<file path="src/rtl/spi_adc_pkg.sv">
// rtl/spi_adc_pkg.sv - shared types and constants for the SPI ADC scheduler
package spi_adc_pkg;

    typedef enum logic [1:0] {
        IDLE      = 2'd0,
        ISSUE     = 2'd1,
        WAIT_DONE = 2'd2,
        STORE     = 2'd3
    } state_e;

    localparam int ADC_W = 12;
    localparam int ACC_W = 14;

endpackage

</file>
<file path="src/rtl/spi_adc_scheduler_rr_pick.sv">
// rtl/spi_adc_scheduler_rr_pick.sv - combinational round-robin next-enabled-channel finder
//
// Module rr_pick
//   mask_i : per-channel enable
//   last_i : index of the last serviced channel
//   next_o : first enabled channel after last_i, wrapping at NUM_CH-1
//            (returns last_i when mask_i is all-zero; callers gate on mask_i)
module rr_pick #(
    parameter int NUM_CH = 2,
    parameter int CH_W   = 1
) (
    input  logic [NUM_CH-1:0] mask_i,
    input  logic [CH_W-1:0]   last_i,
    output logic [CH_W-1:0]   next_o
);

    logic [CH_W-1:0] idx;

    // Scan from the farthest candidate back to the nearest so the closest
    // enabled channel after last_i is the final assignment.
    always_comb begin
        next_o = last_i;
        idx    = '0;
        for (int k = NUM_CH; k >= 1; k--) begin
            idx = CH_W'((int'(last_i) + k) % NUM_CH);
            if (mask_i[idx]) begin
                next_o = idx;
            end
        end
    end

endmodule

</file>
<file path="src/rtl/spi_adc_scheduler.sv">
// rtl/spi_adc_scheduler.sv - periodic round-robin scheduler for an SPI ADC engine
//
// Optional feature macro: SPI_ADC_SCHED_AVG_EN (4-sample per-channel averaging)
//
// Ports
//   clk, reset        : clock, asynchronous active-high reset
//   enable            : run scheduler; low lets the current transaction finish
//   period            : cycles between conversion starts (0 behaves as 1)
//   ch_mask           : per-channel enable, sampled at channel selection
//   spi_start/spi_ch  : one-cycle conversion request and its channel
//   spi_done/spi_data : engine completion pulse and 12-bit result
//   sample_*          : captured result, channel and one-cycle valid pulse
//   busy              : transaction in flight (ISSUE..STORE)
//   timeout_err       : sticky watchdog flag, cleared by err_clr
module spi_adc_scheduler
    import spi_adc_pkg::*;
#(
    parameter int NUM_CH   = 2,
    parameter int CH_W     = 1,
    parameter int PERIOD_W = 16,
    parameter int TIMEOUT  = 4095
) (
    input  logic                clk,
    input  logic                reset,
    input  logic                enable,
    input  logic [PERIOD_W-1:0] period,
    input  logic [NUM_CH-1:0]   ch_mask,
    output logic                spi_start,
    output logic [CH_W-1:0]     spi_ch,
    input  logic                spi_done,
    input  logic [ADC_W-1:0]    spi_data,
    output logic [ADC_W-1:0]    sample_data,
    output logic [CH_W-1:0]     sample_ch,
    output logic                sample_valid,
    output logic                busy,
    output logic                timeout_err,
    input  logic                err_clr
);

    localparam int WD_W = $clog2(TIMEOUT + 1);

    state_e                state_q, state_d;
    logic [PERIOD_W-1:0]   cnt_q;
    logic [PERIOD_W-1:0]   per_m1;
    logic                  tick;
    logic                  pick_en;
    logic [CH_W-1:0]       ptr_q;
    logic [CH_W-1:0]       last_idx;
    logic [CH_W-1:0]       pick;
    logic [CH_W-1:0]       ch_q;
    logic [WD_W-1:0]       wd_q;
    logic                  wd_expire;
    logic [ADC_W-1:0]      data_q;
    logic [ADC_W-1:0]      sample_data_q;
    logic [CH_W-1:0]       sample_ch_q;
    logic                  sample_valid_q;
    logic                  err_q;

    assign per_m1  = (period == '0) ? '0 : period - 1'b1;
    assign tick    = enable && (cnt_q >= per_m1);
    assign pick_en = (state_q == IDLE) && tick && (ch_mask != '0);

    // ptr_q is the next channel to consider; rr_pick wants the last one serviced.
    assign last_idx = (ptr_q == '0) ? CH_W'(NUM_CH - 1) : ptr_q - 1'b1;

    // wd_q counts cycles since spi_start, so expiry lands the flag exactly
    // TIMEOUT cycles after the start pulse. A same-cycle spi_done wins.
    assign wd_expire = (state_q == WAIT_DONE) && !spi_done && (wd_q >= WD_W'(TIMEOUT - 1));

    rr_pick #(
        .NUM_CH (NUM_CH),
        .CH_W   (CH_W)
    ) u_rr_pick (
        .mask_i (ch_mask),
        .last_i (last_idx),
        .next_o (pick)
    );

    always_ff @(posedge clk or posedge reset) begin
        if (reset) begin
            cnt_q <= '0;
        end else if (!enable || tick) begin
            cnt_q <= '0;
        end else begin
            cnt_q <= cnt_q + 1'b1;
        end
    end

    always_ff @(posedge clk or posedge reset) begin
        if (reset) begin
            state_q <= IDLE;
        end else begin
            state_q <= state_d;
        end
    end

    always_comb begin
        state_d = state_q;
        case (state_q)
            IDLE:      if (pick_en) state_d = ISSUE;
            ISSUE:     state_d = WAIT_DONE;
            WAIT_DONE: begin
                if (spi_done) begin
                    state_d = STORE;
                end else if (wd_expire) begin
                    state_d = IDLE;
                end
            end
            STORE:     state_d = IDLE;
            default:   state_d = IDLE;
        endcase
    end

`ifdef SPI_ADC_SCHED_AVG_EN
    logic [ACC_W-1:0] acc_q  [NUM_CH];
    logic [1:0]       cnt4_q [NUM_CH];
    logic [ACC_W-1:0] acc_sum;

    assign acc_sum = acc_q[ch_q] + ACC_W'(data_q);
`endif

    always_ff @(posedge clk or posedge reset) begin
        if (reset) begin
            ptr_q          <= '0;
            ch_q           <= '0;
            wd_q           <= '0;
            data_q         <= '0;
            sample_data_q  <= '0;
            sample_ch_q    <= '0;
            sample_valid_q <= 1'b0;
            err_q          <= 1'b0;
`ifdef SPI_ADC_SCHED_AVG_EN
            for (int i = 0; i < NUM_CH; i++) begin
                acc_q[i]  <= '0;
                cnt4_q[i] <= '0;
            end
`endif
        end else begin
            sample_valid_q <= 1'b0;

            if (pick_en) begin
                ch_q  <= pick;
                ptr_q <= (pick == CH_W'(NUM_CH - 1)) ? '0 : pick + 1'b1;
            end

            if (state_q == ISSUE) begin
                wd_q <= WD_W'(1);
            end else if (state_q == WAIT_DONE) begin
                wd_q <= wd_q + 1'b1;
            end

            if (state_q == WAIT_DONE && spi_done) begin
                data_q <= spi_data;
            end

            if (wd_expire) begin
                err_q <= 1'b1;
            end else if (err_clr) begin
                err_q <= 1'b0;
            end

`ifdef SPI_ADC_SCHED_AVG_EN
            if (wd_expire) begin
                acc_q[ch_q]  <= '0;
                cnt4_q[ch_q] <= '0;
            end
            if (state_q == STORE) begin
                if (cnt4_q[ch_q] == 2'd3) begin
                    sample_data_q  <= acc_sum[ACC_W-1:2];
                    sample_ch_q    <= ch_q;
                    sample_valid_q <= 1'b1;
                    acc_q[ch_q]    <= '0;
                    cnt4_q[ch_q]   <= '0;
                end else begin
                    acc_q[ch_q]  <= acc_sum;
                    cnt4_q[ch_q] <= cnt4_q[ch_q] + 1'b1;
                end
            end
`else
            if (state_q == STORE) begin
                sample_data_q  <= data_q;
                sample_ch_q    <= ch_q;
                sample_valid_q <= 1'b1;
            end
`endif
        end
    end

    assign spi_start    = (state_q == ISSUE);
    assign spi_ch       = ch_q;
    assign busy         = (state_q != IDLE);
    assign sample_data  = sample_data_q;
    assign sample_ch    = sample_ch_q;
    assign sample_valid = sample_valid_q;
    assign timeout_err  = err_q;

endmodule

</file>
<file path="config.mk">
export PLATFORM = ihp-sg13g2
export DESIGN_NAME = spi_adc_scheduler
export DESIGN_NICKNAME = d
export VERILOG_FILES = /design/src/rtl/spi_adc_pkg.sv /design/src/rtl/spi_adc_scheduler_rr_pick.sv /design/src/rtl/spi_adc_scheduler.sv
export SDC_FILE = /design/constraint.sdc
export NUM_CORES = 1
export LEC_CHECK = 0
export BUFFER_PORTS_ARGS = -buffer_cell sg13g2_buf_2
export CAP_MARGIN = 40
export CORE_MARGIN = 24
export CORE_UTILIZATION = 53
export DETAILED_ROUTE_END_ITERATION = 12
export MAX_ROUTING_LAYER = Metal4
export PLACE_DENSITY = 0.88
export SLEW_MARGIN = 20
export SYNTH_ARGS = -nofsm -noshare
export SYNTH_HDL_FRONTEND = slang
export SYNTH_HIERARCHICAL = 1
export SYNTH_SLANG_ARGS = --single-unit
</file>
<file path="constraint.sdc">
create_clock -name clk -period 1.9 [get_ports clk]
set_input_delay 0.38 -clock clk [delete_from_list [all_inputs] [get_ports clk]]
set_output_delay 0.38 -clock clk [all_outputs]
set_load 0.05 [all_outputs]
</file>
# Word-level counts from Yosys, hierarchy flattened
# Index checks and enable logic that the tools add are counted.
# totals
output_inout_bits,18
wordCells,61
regBits,59
in_bits,35
# classes
addsub,7
mux,19
n_reduce_logical,16
n_eq_ne,5
magnitude_cmp,4
# op_table
cell,n
$mux 16,2
$mux 12,2
$add 16x1->16 const B,1
$ge 16x16->1,1
$logic_not 16->1,1
$sub 16x1->16 const B,1
$add 12x1->12 const B,1
$ge 12x12->1 const B,1
$mux 1,11
$pmux 2 s4,1
$reduce_bool 2->1,4
$logic_and 1x1->1,6
$mux 2,3
$eq 2x2->1 const B,2
$lt 1x2->1 const B,2
$add 1x1->1 const B,3
$ne 3x3->1 const B,1
$eq 2x1->1 const B,1
$logic_not 1->1,2
$logic_not 2->1,1
$ne 2x2->1 const B,1
$reduce_and 2->1,1
$logic_or 1x1->1,1
$sub 1x1->1 const B,1

# Depth between registers and ports, before layout
# Gate-level depths: netlist of run 1.
# logic_depth
word_depth,9
mapped_depth,12
depth_no_buf,8

# Modules after synthesis
# The synthesis of run 1 kept the hierarchy.
# modules_own_cells
module,area_each_um2,n_inst,cells_per_inst,seq_area_each_um2
spi_adc_scheduler,6546.3,1,407,2890.3
rr_pick,23.6,1,2,0.0

# Least setup slack after synthesis of run 1
# No wires, ideal clock.
# synth_path
path_kind,input -> register
from,input port period[5]
to,register cnt_q[7]
required_time_ns,1.763
arrival_ns,1.803
stages,12
setup_time_ns,0.137
path_slack_ns,-0.040
n_path_buf,4
path_cell_list,buf_8 > or4_1 > or4_1 > buf_4 > nor3_2 > nor4_2 > and4_1 > a221oi_1 > buf_4 > a21oi_2 > buf_8 > nor4_2
# synth_between
elab_chain_cells,6
word_cells_on_any_way,7
classes_between,1 x add/sub; 1 x order compare; 2 x mux; 3 x reduce/logical
# synth_lines
element,line_no,rtl
"start, declared",spi_adc_scheduler.sv:26,"input logic [PERIOD_W-1:0] period,"
$sub 16x1->16 or $logic_not 16->1 (tied branches),spi_adc_scheduler.sv:59,assign per_m1 = (period == '0) ? '0 : period - 1'b1;
$mux 16 (*),spi_adc_scheduler.sv:59,
$ge 16x16->1 (*),spi_adc_scheduler.sv:60,assign tick = enable && (cnt_q >= per_m1);
$logic_and 1x1->1 (*),spi_adc_scheduler.sv:60,
$logic_or 1x1->1 (*),spi_adc_scheduler.sv:82,end else if (!enable || tick) begin
$mux 16 (*),spi_adc_scheduler.sv:82,
"end signal, assigned",spi_adc_scheduler.sv:85,cnt_q <= cnt_q + 1'b1;
"end, declared",spi_adc_scheduler.sv:43,logic [PERIOD_W-1:0] cnt_q;
# Every way passes the cells marked *; elsewhere a longest branch is shown, timed or not.
# A chain may end at the register's enable or synchronous reset.

# Worst setup path in the final report of run 1
# layout_path
from,input port period[3]
to,"register ch_q, in the netlist spi_ch"
# layout_between
elab_chain_cells,6
word_cells_on_any_way,7
classes_between,1 x add/sub; 1 x order compare; 1 x mux; 4 x reduce/logical
# layout_lines
element,line_no,rtl
$sub 16x1->16 or $logic_not 16->1 (tied branches),spi_adc_scheduler.sv:59,
$mux 16 (*),spi_adc_scheduler.sv:59,
$ge 16x16->1 (*),spi_adc_scheduler.sv:60,
$logic_and 1x1->1 (*),spi_adc_scheduler.sv:60,
$logic_and 1x1->1 (*) (2 in series),spi_adc_scheduler.sv:61,assign pick_en = (state_q == IDLE) && tick && (ch_mask != '0);
"end signal, assigned",spi_adc_scheduler.sv:142,ch_q <= pick;
"end, declared",spi_adc_scheduler.sv:50,logic [CH_W-1:0] ch_q;
# Marked as above.

==> results of run 1 <==
==> state kept, by name (all words and copies together), names as in the netlist <==
name / count
data_q: 12
state_q: 2
ptr_q: 1
spi_ch: 1
wd_q: 12
cnt_q: 16
sample_data: 12
sample_ch: 1
sample_valid: 1
timeout_err: 1
==> critical path, cell delays in order <==
cell and delay, ns:
buf_2 0.07, or4_1 0.29, or4_1 0.29, nor3_2 0.14, nor4_2 0.07, and4_1 0.09
a221oi_1 0.23, buf_1 0.18, o21ai_1 0.12, or3_1 0.17
==> per-stage QoR <==
step                std cells  setup slack [ns]  power (µW)  setup TNS [ns]
finish                    517           0.09056        4166               0
CTS                       514            0.1129        4190               0
global route              517           0.01101        4342               0
floorplan                 409        -0.0009570        2883       -0.002871
detailed placement        492           -0.2230        3175          -3.534
global placement          492           -0.1159        3120          -1.717
==> cell type report <==
| cell class | instances | share of cell area, % |
|---|---|---|
| sequential | 59 | 37.77 |
| multi-input combinational | 294 | 42.13 |
| clock inverter | 5 | 0.3556 |
| inverter | 27 | 1.920 |
| timing repair buffer | 115 | 12.71 |
| clock buffer | 17 | 5.121 |
==> where the power goes <==
group / total, µW / internal [µW] / switching [µW]
registers: 2270 / 2120 / 152
clock network: 994 / 640 / 354
logic: 898 / 353 / 545
total: 4170 / 3110 / 1050
==> layer usage <==
layer	vias to the layer above	wire length [µm]	share of wire [%]	GRT usage, %
Metal1	1702	-	-	-
Metal2	1505	7292	55	19.90
Metal3	132	4981	38	9.642
Metal4	0	931	7.1	0.4558
Metal5	-	0	0	-
==> cells in the final DEF, fill, tap and decap left out, types with 7 or more instances in the layout <==
cell and instances:
nor2b_1 11, nor2_1 23, inv_1 32, buf_1 56, buf_8 17, dfrbpq_1 59
nor4_2 7, xnor2_1 13, nand3_1 22, a221oi_1 9, buf_2 55, a21oi_1 20
nor4_1 11, nand2b_1 10, nand2_1 32, o21ai_1 36, nor3_1 23, mux2_1 27
==> how the worst max path moves through the flow <==
stage	start	to	depth (start not counted)
final	period[3]	spi_ch	10
after global routing	period[3]	cnt_q[6]	10
after CTS	period[1]	spi_ch	10
after detailed placement	period[1]	cnt_q[6]	10
after global placement	period[1]	cnt_q[3]	10
after floorplan	period[9]	cnt_q[7]	12
==> logic make-up (layout without fill, tap and decap cells) <==
logic type             Yosys count  in the layout
multiplexers                    27             27
flip-flops                      59             59
buffers and inverters           56            164
AND/OR/NAND/NOR                178            178
XOR/XNOR                        17             17
AO/OA/AOI/OAI                   72             72
==> results.md, run 1 <==
- Count leader, synth: dfrbpq_1
- Complex-gate fraction of the synthesized area: 11.05%
- Top cell type's share of synthesized area: 43.99%
- Design Area, Final: 7653 µm²
- Grt total ovfl: 0
- Post-CTS Hold Buffers: 0
- Worst r2r src: cnt_q[0]
- Critical Path Source Type: input pin
- Top_reg_cell synth: dfrbpq_1
- Final Setup Violations: 0
- CP Data Required Time: 2.11 ns
- I/O pin cnt: 53
- Clock Tree Buf Depth: 2
- Worst setup EP type: flip-flop
- Multi-input logic area: 3224 µm²
- Share of layout cells above drive strength 1: 17.21%
- Area growth from synthesis to layout: 16.49%
- Synth area leader: dfrbpq_1
- PortBufs: 52
- Power Density: 544.3 nW/µm²
- Syn Area/Cell: 16.06 µm²
- WHS Endpoint: timeout_err
- Final core utilization: 65.21%
- TAP cells: 0
- Largest family of logic cells by synthesized area: simple AND/OR/NAND/NOR gates
- CP max FO: 6
- Worst reg2reg path depth: 8
- Tot GR Track Use: 9.966%
- Total CTS buffers: 17
- PostCTS Resize Cnt: 0
- Outcome: finished with violations
- HP Start: err_clr
- Vias in the first global route: 3336
- DP Area: 7205 µm²
- Post-synthesis xor/xnor area fraction: 3.756%
- CP arrival: 2.02 ns
- Period Utilization, post-route: 95.23%
- Max Cap Viol: 0
- H-tree depth: 4
- RSZ-0062 raised after global routing: no
- DRC viols: 0
- Worst hold path type: input pin to flip-flop
- Worst IR drop on VDD: 0.005771 V
- Largest net degree at the start of global routing: 17
- Leakage: 0.3077 µW
- Vias: 3339
- Die H: 159.3 µm
- Synth Register Bits: 59
- Synth area leaders: dfrbpq_1 (44%), mux2_1 (7.5%), o21ai_1 (5.0%)
- Overall die area: 25390 µm²
- Crit path kind: input pin to flip-flop
- Number of diodes: 0
- Max Freq: 552.7 MHz
- Slew @ Worst Pin: 0.4214 ns
- Clock transition at path regs: 0.03 ns
- Period minus WS final: 1.809 ns
- Max-slew violations: 0
- Initial Util: 55.98%
- R2R Setup Slk: 0.23 ns
- Final hold vios: 0
- Max_slew headroom: 83.19%
- Initial antenna violation count: 0
- Sequential cell area: 2890 µm²
- Mapped cell area: 6570 µm²
- Post-Route WL: 13210 µm
- Die X-Extent: 159.3 µm
- DR vias/cell: 6.458
- Final nets: 549
- Syn Nets: 444
- WHS: 0.2434 ns
- CTS tree: done
- Synth top cells by count: dfrbpq_1 (59), o21ai_1 (36), nand2_1 (32), inv_1 (27), mux2_1 (27)
- Synth Instances: 409
- Sequential area share after synthesis: 43.99%
- CTS Sinks: 59
- Worst skew pair latency: 0.33 ns
- Fillers: 556
- Library cells used by synthesis: 31
- Rows: 28
- Failing checks: fanout limit
- FF-to-FF End: cnt_q[15]
- Post-DP HPWL: 10130 µm
- Hold Path Stages: 3
- Remaining antenna violation count: 0
- Skew final: 0.003632 ns
- Max-fanout violation count: 1
- Core area: 11740 µm²
- Post-CTS Setup Bufs: 0
- Yosys Warn Count: 4
- Clock root cell: buf_4
- WL/cell: 25.54 µm
- Simple-Gate Fraction of Synth Area: 26.82%
- Router iterations before antenna repair: 4
- Mux cell area share after synthesis: 7.457%
- DR iter-0 viols: 301
- Global-route wire length before repair: 21480 µm
- GP Congestion: 0.6286
Note: power is estimated with default switching activity, not from simulation.
==> run 2: changes to the inputs <==
Settings changed: GPL_TIMING_DRIVEN set to 0.
==> run 2 against run 1 <==
  * The flow still finishes with violations (fanout limit)
  * Routed wire length increased by 5.2%
  * Final area increased by 3.6%
  * Register-to-register slack got worse by 0.07 ns
  * Combinational power increased by 5.7%
  * First-iteration DRC count increased by 25%
==> results.md, run 2 (synthesized netlist as in run 1, its figures left out) <==
- DR WL Metal3: 5247 µm (+5.3%)
- Total CTS buffers: 17 (unchanged)
- Crit path kind: input pin to flip-flop
- Period Utilization, post-route: 99.79% (+4.6 points)
- DP Area: 7122 µm² (-1.2%)
- Power Density: 529.0 nW/µm² (-2.8%)
- Initial antenna violation count: 0 (unchanged)
- Critical path's top delay family: compound AO/OA/AOI/OAI gates
- Max-slew violations: 0 (unchanged)
- Setup TNS: 0 ns (unchanged)
- Vias: 3420 (+2.4%)
- Share of layout cells above drive strength 1: 20.74% (+3.5 points)
- DR vias/cell: 6.693 (+3.6%)
- PortBufs: 44 (-15%)
- Slew @ Worst Pin: 0.4289 ns (+0.007505 ns)
- Post-Route WL: 13890 µm (+5.2%)
- Detailed-routing wirelength on Metal2: 7963 µm (+9.2%)
- DRC viols: 0 (unchanged)
- CTS tree: done
- Largest Register: cnt_q
- Max_slew headroom: 82.89% (-0.30 points)
- H-tree depth: 4 (unchanged)
- Clock root cell: buf_4
- Max Freq: 527.4 MHz (-4.6%)
- Tot GR Track Use: 10.05% (+0.085 points)
- WL/cell: 27.19 µm (+6.5%)
- Grt total ovfl: 0 (unchanged)
- Remaining antenna violation count: 0 (unchanged)
- Critical path buffer and inverter count: 6 (+4)
- Most frequent cells in the layout: dfrbpq_1 (59), buf_2 (50), buf_1 (43)
- Outcome: finished with violations
- WHS: 0.2471 ns (+0.003716 ns)
- Worst path max stage delay: 0.24 ns (-0.05 ns)
- Crit path cell chain: buf_16, or4_1, buf_8, buf_16, o21ai_1, o21ai_1, a221oi_1, a221oi_1, a221oi_1, buf_4, a21oi_2, buf_8, buf_16, nor3_1
- Area growth from synthesis to layout: 20.66%
- Worst skew pair latency: 0.33 ns (about the same)
- Core area: 11740 µm² (unchanged)
- CP Data Required Time: 2.08 ns (-0.03 ns)
- Fillers: 517 (-7.0%)
- Setup WS post-layout: 0.003944 ns (-0.08661 ns)
- Worst setup EP type: flip-flop
- Clock transition at path regs: 0.03 ns (about the same)
- Global-route wire length before repair: 21560 µm (+0.34%)
- Final Setup Violations: 0 (unchanged)
- Final nets: 543 (-1.1%)
- Die X-Extent: 159.3 µm (unchanged)
- RSZ-0062 raised after global routing: yes
- Max-fanout violation count: 1 (unchanged)
- Number of diodes: 0 (unchanged)
- CP max FO: 8 (+2)
- Skew final: 0.003799 ns (+0.0001663 ns)
- Die H: 159.3 µm (unchanged)
- Design Area, Final: 7927 µm² (+3.6%)
- CTS Sinks: 59 (unchanged)
- Overall die area: 25390 µm² (unchanged)
- Post-DP HPWL: 10190 µm (+0.64%)
- Leakage: 0.3006 µW (-2.3%)
- Rows: 28 (unchanged)
- Clock Tree Buf Depth: 2 (unchanged)
- Max FFs per register: 16 (unchanged)
- Initial Util: 55.98% (unchanged)
- Worst IR drop on VDD: 0.005045 V (-13%)
- Period minus WS final: 1.896 ns (+0.08661 ns)
- CP arrival: 2.08 ns (+0.06 ns)
- DR iter-0 viols: 375 (+25%)
- Router iterations before antenna repair: 5 (+1)
- Worst hold path type: input pin to flip-flop
- WL Metal4: 683 µm (-27%)
- TAP cells: 0 (unchanged)
- Slowest CP cell: or4_1
- Most common cell after layout, fill and taps aside: dfrbpq_1
- Final hold vios: 0 (unchanged)
- Vias in the first global route: 3346 (+0.30%)
- Critical Path Source Type: input pin
- Failing checks: fanout limit
- Total Power: 4193 µW (+0.67%)
- GP Congestion: 0.6271 (-0.24%)
- I/O pin cnt: 53 (unchanged)
- Max Cap Viol: 0 (unchanged)
- Worst slack, placed: -0.7538 ns (-0.5307 ns)
- Largest net degree at the start of global routing: 17 (unchanged)
-- run 2: changes by cell type in the layout (fill, tap and decap cells not counted), sizes merged --
cell | before | now
buf | 132 | 126
-- run 2: through the flow --
step                      util, %  cells
final                       67.55    511
after global routing        67.55    511
after CTS                   64.86    501
after detailed placement    60.68    474
after global placement      59.38    453
after floorplan                 -    409
-- run 2: repair_timing --
item	CTS	global route
setup endpoints to repair	18	18
gates resized for setup	8	29
setup buffers	5	10
pin swaps	6	14
hold buffers	0	0
-- run 2: power breakdown --
group          switching (µW)  internal, µW
clock                     348           640
sequential                135          2120
combinational             576           372
-- run 2: path summary, 6_finish.rpt --
path | cells after the start | slack, ns | from | to
worst max-delay path | 14 | 0.004 | period[0] | cnt_q[11]
worst min-delay path | 3 | 0.25 | err_clr | timeout_err
worst max register to register | 9 | 0.16 | cnt_q[2] | cnt_q[15]
worst min register to register | 2 | 0.30 | timeout_err | timeout_err
max in group asynchronous | 5 | 0.90 | reset | cnt_q[4]
min in group asynchronous | 3 | 0.45 | reset | wd_q[3]
-- run 2: tightest hold or removal path, cell delays in order --
cell      delay [ns]
buf_2           0.05
nand2b_1        0.06
o21ai_1         0.04
-- run 2: area by class of cell --
type                            instances  area, µm²  area share, %
Multi-Input combinational cell        294       3295          41.57
Sequential cell                        59       2890          36.46
Timing Repair Buffer                   80      827.4          10.44
Clock buffer                           17      391.9          4.944
Buffer                                 29      348.4          4.395
Inverter                               27      147.0          1.854
Clock inverter                          5      27.22         0.3433
-- run 2: per-layer routing --
layer   GRT usage [%]  part of all wire [%]  vias up
Metal2          20.60                    57     1605
Metal3          9.574                    38      129
Metal4         0.1227                   4.9        0
Metal5              -                     0        -
Metal1              -                     -     1686
